### src/rtl/mux_4_to_1_arb.sv
// mux_4_to_1_arb: registered 4-to-1 valid/ready stream merge with round-robin
// arbitration and a single output register stage.
// Optional packet locking (i_last_n / o_last) is enabled by defining the
// macro MUX_4_TO_1_ARB_LAST_EN.
module mux_4_to_1_arb #(
  parameter int unsigned WIDTH = 8
) (
  input  logic             i_clk,
  input  logic             i_rst_n,
  input  logic [WIDTH-1:0] i_data_1,
  input  logic [WIDTH-1:0] i_data_2,
  input  logic [WIDTH-1:0] i_data_3,
  input  logic [WIDTH-1:0] i_data_4,
  input  logic             i_valid_1,
  input  logic             i_valid_2,
  input  logic             i_valid_3,
  input  logic             i_valid_4,
  output logic             o_ready_1,
  output logic             o_ready_2,
  output logic             o_ready_3,
  output logic             o_ready_4,
`ifdef MUX_4_TO_1_ARB_LAST_EN
  input  logic             i_last_1,
  input  logic             i_last_2,
  input  logic             i_last_3,
  input  logic             i_last_4,
  output logic             o_last,
`endif
  output logic [WIDTH-1:0] o_data,
  output logic             o_valid,
  input  logic             i_ready,
  output logic             o_sel_1,
  output logic             o_sel_2
);

  localparam int unsigned CH_N  = 4;
  localparam int unsigned SEL_W = 2;
  localparam logic [SEL_W-1:0] SEL_CH4 = SEL_W'(3);

  logic [WIDTH-1:0] w_data [CH_N];
  logic [CH_N-1:0]  w_valid;
  logic [SEL_W-1:0] w_grant_idx;
  logic             w_found;
  logic             w_load;
  logic             w_accept;

  logic [WIDTH-1:0] r_data;
  logic             r_valid;
  logic [SEL_W-1:0] r_sel;
  logic [SEL_W-1:0] r_last_grant;

`ifdef MUX_4_TO_1_ARB_LAST_EN
  logic [CH_N-1:0]  w_last;
  logic             r_lock;
  logic             r_last;

  assign w_last = {i_last_4, i_last_3, i_last_2, i_last_1};
`endif

  assign w_data[0] = i_data_1;
  assign w_data[1] = i_data_2;
  assign w_data[2] = i_data_3;
  assign w_data[3] = i_data_4;
  assign w_valid   = {i_valid_4, i_valid_3, i_valid_2, i_valid_1};

  // Round-robin pick: first valid channel starting after the last grant.
  always_comb begin : arb
    logic [SEL_W-1:0] idx;
    w_found     = 1'b0;
    w_grant_idx = r_last_grant;
    idx         = r_last_grant;
    for (int i = 1; i <= int'(CH_N); i++) begin
      idx = r_last_grant + SEL_W'(i);
      if (!w_found && w_valid[idx]) begin
        w_found     = 1'b1;
        w_grant_idx = idx;
      end
    end
`ifdef MUX_4_TO_1_ARB_LAST_EN
    // Mid-packet: only the locked channel may be served, even when idle.
    if (r_lock) begin
      w_grant_idx = r_last_grant;
      w_found     = w_valid[r_last_grant];
    end
`endif
  end

  assign w_load   = !r_valid || i_ready;
  assign w_accept = w_load && w_found && i_rst_n;

  // Ready back to the single granted source; held low while in reset.
  always_comb begin
    o_ready_1 = 1'b0;
    o_ready_2 = 1'b0;
    o_ready_3 = 1'b0;
    o_ready_4 = 1'b0;
    if (w_accept) begin
      case (w_grant_idx)
        SEL_W'(0): o_ready_1 = 1'b1;
        SEL_W'(1): o_ready_2 = 1'b1;
        SEL_W'(2): o_ready_3 = 1'b1;
        default:   o_ready_4 = 1'b1;
      endcase
    end
  end

  // Output register stage and arbitration pointer.
  always_ff @(posedge i_clk or negedge i_rst_n) begin
    if (!i_rst_n) begin
      r_data       <= '0;
      r_valid      <= 1'b0;
      r_sel        <= '0;
      r_last_grant <= SEL_CH4;
`ifdef MUX_4_TO_1_ARB_LAST_EN
      r_lock       <= 1'b0;
      r_last       <= 1'b0;
`endif
    end else if (w_load) begin
      if (w_found) begin
        r_data       <= w_data[w_grant_idx];
        r_valid      <= 1'b1;
        r_sel        <= w_grant_idx;
        r_last_grant <= w_grant_idx;
`ifdef MUX_4_TO_1_ARB_LAST_EN
        r_last       <= w_last[w_grant_idx];
        r_lock       <= !w_last[w_grant_idx];
`endif
      end else begin
        r_valid <= 1'b0;
      end
    end
  end

  assign o_data  = r_data;
  assign o_valid = r_valid;
  assign o_sel_1 = r_sel[1];
  assign o_sel_2 = r_sel[0];
`ifdef MUX_4_TO_1_ARB_LAST_EN
  assign o_last  = r_last;
`endif

endmodule

### config.mk
export PLATFORM = asap7
export DESIGN_NAME = mux_4_to_1_arb
export DESIGN_NICKNAME = d
export VERILOG_FILES = /design/src/rtl/mux_4_to_1_arb.sv
export SDC_FILE = /design/constraint.sdc
export NUM_CORES = 1
export LEC_CHECK = 0
export ABC_AREA = 1
export BUFFER_PORTS_ARGS = -buffer_cell BUFx2_ASAP7_75t_R
export CORE_ASPECT_RATIO = 0.6
export CORE_UTILIZATION = 57
export CORNER = TC
export DETAILED_ROUTE_END_ITERATION = 8
export MAX_ROUTING_LAYER = M5
export PLACE_DENSITY = 0.95
export SLEW_MARGIN = 5
export SYNTH_ARGS = -nofsm -noshare
export SYNTH_HDL_FRONTEND = slang
export SYNTH_SLANG_ARGS = --single-unit
### constraint.sdc
# times in ps, capacitances in fF
create_clock -name i_clk -period 940 [get_ports i_clk]
set_clock_uncertainty 20 [all_clocks]
set_input_delay 47 -clock i_clk [delete_from_list [all_inputs] [get_ports i_clk]]
set_output_delay 47 -clock i_clk [all_outputs]
set_load 2 [all_outputs]
==> flow_summary.json, run 1 <==
{
  "dr_total_vias": 1639,
  "fin_util_pct": 72.01,
  "ys.warnings.count": 1,
  "dr.pass1.iters": 2,
  "cp.required_ps": 873,
  "synth_seq_cells": 13,
  "htreeDepth": 1,
  "layout.cells.non_filler": 282,
  "critPathTopFamily": "simple AND/OR/NAND/NOR gates",
  "avgSynthCellArea_um2": 0.1190,
  "multi_input_area_um2": 14.08,
  "dpl.hpwl_um": 348.7,
  "cts.sinks": 13,
  "final_nets": 288,
  "cp_max_fo": 25,
  "max_slew_margin_pct": 25.98,
  "period_share_pct": 69.09,
  "wl_m2_um": 148,
  "slew_violations": 0,
  "drc": 0,
  "ys.flop_type": "DFFASRHQNx1",
  "ys_top_cells_by_area": "DFFASRHQNx1 22%, AOI21x1 19%, OAI21x1 8.8%",
  "crit_chain": "INVx3 > NAND2x1 > AOI21x1 > INVx1 > AOI21x1 > OAI21x1 > AND2x4 > NOR2x1 > NAND2x1 > NOR2x1 > BUFx2",
  "final_hold_viol_count": 0,
  "period_needed_ps": 649.4,
  "cts_buffers": 3,
  "antennaDiodeCount": 0,
  "arrival_ps": 582,
  "place_inst": 277,
  "pre_cts_slack_ps": 343.3,
  "critPathMaxStageDelay_ps": 133,
  "cts-root-buf": "BUFx2",
  "ant_nets": 0,
  "cp-end-kind": "primary output",
  "cp_slowest_cell": "DFFASRHQNx1",
  "clockBufferDepth": 2,
  "ys_async_sr_fraction_pct": 100.0,
  "die_w_um": 10.11,
  "grt_overflow_total": 0,
  "vias_per_cell": 5.812,
  "rows": 17,
  "numPortBuffers": 53,
  "start_util_pct": 60.92,
  "place.gp.congestion": 0.5561,
  "ys_types": 25,
  "die_area_um2": 69.42,
  "ys_seq_area_share_pct": 21.91,
  "grt_setup_unrepaired": "no",
  "post_cts.repair.setup_buffers": 0,
  "cts_tree": "done",
  "critPathKind": "reg -> out",
  "finalWirelength_um": 408,
  "grt_max_degree": 26,
  "regArea_um2": 4.928,
  "syn_area_um2": 22.50,
  "crit_buf_inv": 3,
  "synthCells": 189,
  "hp-class": "in -> async",
  "outcome": "finished clean",
  "core-area_um2": 36.93,
  "clk_pin_slew_worst_paths_ps": 24,
  "die_h_um": 6.866,
  "grt_first_pass_wirelength_um": 711,
  "clk_latency_ps": 42,
  "drtIter0Drc": 18,
  "drv_cap": 0,
  "avgRoutedWirePerCell_um": 1.447,
  "fillers": 199,
  "synth_top_area_cell": "DFFASRHQNx1",
  "worstSetupStartpointType": "flip-flop",
  "fin_setup_tns_ps": 0,
  "grt_use_total_pct": 10.23,
  "ios": 54,
  "grt_pass1_vias": 1644,
  "setup_viol": 0,
  "layout-drive-gt1-share_pct": 37.50,
  "max_freq_mhz": 1540,
  "dr_wl_m3_um": 185,
  "syn2layout_area_growth_pct": 18.21,
  "setup_slack_ps": 290.6,
  "worst_pin_slew_ps": 236.9,
  "dr_wl_m4_um": 51,
  "synth_top_area_share_pct": 21.91
}
==> cell type report <==
cell class                 instances  share of cell area [%]
clock buffer                       4                   1.096
inverter                          39                   6.743
multi-input combinational        125                   52.96
sequential                        13                   18.53
tap                               34                   3.728
tie                               13                   2.138
timing repair buffer              54                   14.80
==> routing by layer <==
| metal | track usage (%) | share of wire [%] | vias to the layer above |
|---|---|---|---|
| M7 | - | 0 | - |
| M6 | - | 0 | 0 |
| M5 | 2.803 | 5.6 | 0 |
| M4 | 3.622 | 13 | 33 |
| M3 | 13.98 | 45 | 106 |
| M2 | 18.29 | 36 | 808 |
| M1 | - | - | 692 |
==> per-stage QoR <==
stage          instance area, um2  hold slack [ps]
3_5_place_dp                26.23            37.67
3_3_place_gp                26.23            37.01
6_report                    26.59            3.162
4_1_cts                     26.59            3.373
2_1_floorplan               23.02           0.3324
5_1_grt                     26.59            3.751
==> flip-flops by register name, summed over array words and instances (netlist names) <==
register      cells
r_sel             2
o_valid           1
r_last_grant      2
o_data            8
==> timing repair <==
action	4_1_cts	5_1_grt
resized for setup	0	0
endpoints found under the hold margin	13	0
hold buffers	1	0
==> cell usage after synthesis, types with 4 or more instances <==
library cell and n:
AOI21x1 37, DFFASRHQNx1 13, AND3x1 11, NOR2x1 13, OAI21x1 17, NAND2x1 12, NAND2x2 13, AND2x2 8
NOR2x2 5, INVx2 4, INVx1 34
==> final timing paths <==
| path | endpoint | slack (ps) | from | cells after the start |
|---|---|---|---|---|
| max | o_ready_2 | 291 | r_last_grant[0] | 11 |
| min | o_data[4] | 3 | i_rst_n | 2 |
| max reg2reg | r_sel[0] | 411 | r_last_grant[0] | 9 |
| min reg2reg | r_sel[1] | 37 | r_sel[1] | 1 |
| max in group asynchronous | r_last_grant[1] | 853 | i_rst_n | 2 |
| min in group i_clk | o_valid | 10 | i_ready | 3 |
==> layout by cell type (no fill, tap or decap) <==
cell type,n
NAND3x1,1
INVx1,34
DFFASRHQNx1,13
AND2x4,2
INVx2,4
NOR2x1,13
OAI21x1,17
INVx3,1
NOR2x2,5
AO221x1,1
NAND2x1,12
NAND3x2,1
XOR2x2,1
AO21x1,3
TIEHIx1,13
AOI21x1,37
AND2x2,8
NAND2x2,13
AND3x1,11
BUFx2,58
==> worst register-to-register path, delay by kind of cell, from the launching register on <==
kind | cells | stage delay (ps)
flip-flops | 1 | 133
AND/OR/NAND/NOR | 3 | 137
AO/OA/AOI/OAI | 4 | 176
buffers and inverters | 2 | 59
==> cell families (layout without fill, tap and decap cells) <==
family          count (synthesis)  after routing  share of synthesized area, %
buf+inv                        50             97                         15.29
compound gates                 58             58                         29.81
flops                          13             13                         21.91
other cells                     1             13                        0.1944
simple gates                   66             66                         32.08
xor+xnor                        1              1                        0.7129
Power of run 1 is not shown: default switching activity piles up to over one toggle a cycle in this logic, so the estimate is an artifact.
==> inputs of run 2 (changes only) <==
--- a/config.mk
+++ b/config.mk
@@ -5,14 +5,14 @@
 export SDC_FILE = /design/constraint.sdc
 export NUM_CORES = 1
 export LEC_CHECK = 0
-export ABC_AREA = 1
+export ABC_AREA = 0
 export BUFFER_PORTS_ARGS = -buffer_cell BUFx2_ASAP7_75t_R
 export CORE_ASPECT_RATIO = 0.6
-export CORE_UTILIZATION = 57
+export CORE_UTILIZATION = 47
 export CORNER = TC
 export DETAILED_ROUTE_END_ITERATION = 8
 export MAX_ROUTING_LAYER = M5
-export PLACE_DENSITY = 0.95
+export PLACE_DENSITY = 0.87
 export SLEW_MARGIN = 5
 export SYNTH_ARGS = -nofsm -noshare
 export SYNTH_HDL_FRONTEND = slang
==> constraint.sdc (replaced) <==
# times in ps, capacitances in fF
create_clock -name i_clk -period 540 [get_ports i_clk]
set_clock_uncertainty 20 [all_clocks]
set_input_delay 27 -clock i_clk [delete_from_list [all_inputs] [get_ports i_clk]]
set_output_delay 27 -clock i_clk [all_outputs]
set_load 2 [all_outputs]
==> run 2 against run 1 <==
Final area shrank 4.3%. Area after synthesis fell by 6.9%. Die area increased by 9.7%. Setup slack worse by 160 ps. Cell count down 9.6%. Clock-buffer cell count unchanged. Largest cell class unchanged.
==> flow_summary.json, run 2 <==
{
  "numPortBuffers": 53,
  "grt_overflow_total": 0,
  "clockBufferDepth": 2,
  "arrival_ps": 358,
  "fin_util_pct": 61.01,
  "powerDensity_nw_per_um2": 6490,
  "cpMostUsedCell": "BUFx3",
  "r2r_start": "r_last_grant[1]",
  "cts_resized": 0,
  "final_cell_mix": "60 x BUFx2, 25 x AND2x2, 23 x INVx1",
  "dpl.hpwl_um": 347.5,
  "fillers": 235,
  "antennaDiodeCount": 0,
  "ys_types": 27,
  "synth_seq_cells": 13,
  "finalWirelength_um": 434,
  "place.gp.congestion": 0.5505,
  "hold_slack_ps": 3.607,
  "power_frac_clock_pct": 10.1,
  "cts-root-buf": "BUFx2",
  "htreeDepth": 1,
  "core-area_um2": 41.73,
  "slew_violations": 0,
  "synth_top_area_cell": "DFFASRHQNx1",
  "p_leak_nw": 17.72,
  "rows": 18,
  "ys_seq_area_share_pct": 23.54,
  "drc": 0,
  "ys.warnings.count": 1,
  "period_needed_ps": 405.1,
  "finalPower_mw": 0.1652,
  "max_slew_margin_pct": 58.19,
  "mostFrequentLayoutCell": "BUFx2",
  "cp_max_fo": 18,
  "die_w_um": 10.62,
  "clk_pin_slew_worst_paths_ps": 24,
  "vias_per_cell": 6.922,
  "grt_setup_unrepaired": "no",
  "postCtsHoldBufs": 3,
  "cts_tree": "done",
  "ios": 54,
  "critPathKind": "reg -> out",
  "dr_total_vias": 1765,
  "dr.pass1.iters": 4,
  "syn2layout_area_growth_pct": 21.59,
  "largest_reg_flops": 8,
  "avgRoutedWirePerCell_um": 1.702,
  "synth_common_cells": "25 x AND2x2, 23 x INVx1, 20 x AND4x1",
  "endpoint": "o_ready_3",
  "syn_area_um2": 20.94,
  "cp_slowest_cell": "AOI221x1",
  "setup_viol": 0,
  "die_h_um": 7.170,
  "grt_max_degree": 23,
  "period_share_pct": 75.01,
  "drv_cap": 0,
  "setup_slack_ps": 134.9,
  "pre_cts_slack_ps": 185.9,
  "final_hold_viol_count": 0,
  "drtIter0Drc": 50,
  "rrSetupSlack_ps": 191,
  "synth_top_area_share_pct": 23.54,
  "comb_power_share_pct": 63.3,
  "seqPwrFrac_pct": 26.6,
  "grt_pass1_vias": 1604,
  "layout-drive-gt1-share_pct": 54.34,
  "outcome": "finished clean",
  "cp.required_ps": 493,
  "clk_latency_ps": 42,
  "die_area_um2": 76.12,
  "startpoint": "r_last_grant[1]",
  "cts.sinks": 13,
  "post_cts.repair.setup_buffers": 0,
  "worstSetupStartpointType": "flip-flop",
  "reg2reg_depth": 7,
  "synth_most_common_cell": "AND2x2",
  "p_sw_share_pct": 42.05,
  "fin_setup_tns_ps": 0,
  "synthCells": 162,
  "regToRegEndpoint": "o_data[7]",
  "peakVddDrop_mv": 1.529,
  "critPathMaxStageDelay_ps": 63,
  "ant_nets": 0,
  "max_freq_mhz": 2469,
  "ys.flop_type": "DFFASRHQNx1",
  "worst_pin_slew_ps": 133.8,
  "grt_first_pass_wirelength_um": 725,
  "ys_async_sr_fraction_pct": 100.0,
  "ys_top_cells_by_area": "DFFASRHQNx1 24%, AND2x2 10%, AND4x1 9.7%",
  "start_util_pct": 50.17,
  "p_int_mw": 0.09573,
  "cp-end-kind": "primary output",
  "crit_chain": "BUFx3 > AND2x4 > AO21x1 > BUFx3 > AOI221x1 > AND4x1 > BUFx2",
  "power.switching_mw": 0.06947,
  "grt_use_total_pct": 9.578,
  "cts_buffers": 3,
  "final_nets": 259,
  "hp-class": "in -> async",
  "avgSynthCellArea_um2": 0.1292
}
==> run 2: cell types whose count changed in the layout (fill, tap and decap cells not counted), sizes merged, moves of 5 or more <==
cell    before  now
AO222        0    8
NOR2        18    2
AO31         0    8
OR4          0    9
BUF         58   63
INV         39   25
AND4         0   20
NAND2       25    0
AOI21       37    3
AND3        11    2
OA21         0    9
OAI21       17    1
AOI221       0    9
AND2        10   26
==> run 2: worst min-delay path by stage <==
| stage | endpoint | startpoint | slack (ps) | depth (start not counted) |
|---|---|---|---|---|
| 6_report | o_data[0] | i_rst_n | 4 | 3 |
| 5_1_grt | o_data[0] | i_rst_n | 3 | 3 |
| 4_1_cts | o_data[0] | i_rst_n | 3 | 3 |
| 3_5_place_dp | o_data[0] | i_rst_n | 18 | 1 |
| 3_3_place_gp | o_data[0] | i_rst_n | 17 | 1 |
| 2_1_floorplan | r_last_grant[0] | i_rst_n | -20 | 0 |
==> run 2: cell families after synthesis <==
group | count (synthesis) | share of synthesized area, %
other | 1 | 0.2089
buffers and inverters | 43 | 13.51
flip-flops | 13 | 23.54
AND/OR/NAND/NOR | 60 | 27.65
AO/OA/AOI/OAI | 45 | 35.10
==> run 2: per-layer routing <==
| metal | wire (um) | share of wire, % | track usage, % | vias to the layer above |
|---|---|---|---|---|
| M7 | 0 | 0 | - | - |
| M6 | 0 | 0 | - | 0 |
| M5 | 23 | 5.3 | 1.915 | 0 |
| M4 | 55 | 13 | 2.908 | 31 |
| M3 | 185 | 43 | 12.41 | 150 |
| M2 | 171 | 39 | 18.80 | 882 |
| M1 | - | - | - | 702 |
==> run 2: worst max-delay path: cells and delay by family, from the launching register on <==
family	cells	cell delay, ps
buf+inv	3	94
compound gates	2	84
simple gates	2	76
flops	1	58
==> run 2: power by group through the flow <==
stage               combinational, mW  clock (mW)  sequential, mW
global placement                0.103           0          0.0448
floorplan                      0.0902           0          0.0452
CTS                             0.105      0.0171          0.0440
global route                    0.110      0.0183          0.0445
finish                          0.105      0.0167          0.0439
detailed placement              0.104           0          0.0449
==> run 2: per-stage QoR <==
step,area (um2),std cells
2_1_floorplan,21.46,174
3_3_place_gp,24.95,248
3_5_place_dp,24.95,248
4_1_cts,25.46,255
5_1_grt,25.46,255
6_report,25.46,255
==> run 2: final cells by class <==
| cell class | instances | area, um2 | share of cell area, % |
|---|---|---|---|
| multi-input cells | 105 | 13.14 | 51.60 |
| flip-flops and latches | 13 | 4.928 | 19.36 |
| repair buffers | 59 | 4.345 | 17.07 |
| inverters | 25 | 1.137 | 4.467 |
| well taps | 36 | 1.050 | 4.124 |
| tie cells | 13 | 0.5686 | 2.234 |
| clock buffers | 4 | 0.2916 | 1.145 |
(Power assumes the default switching activity.)
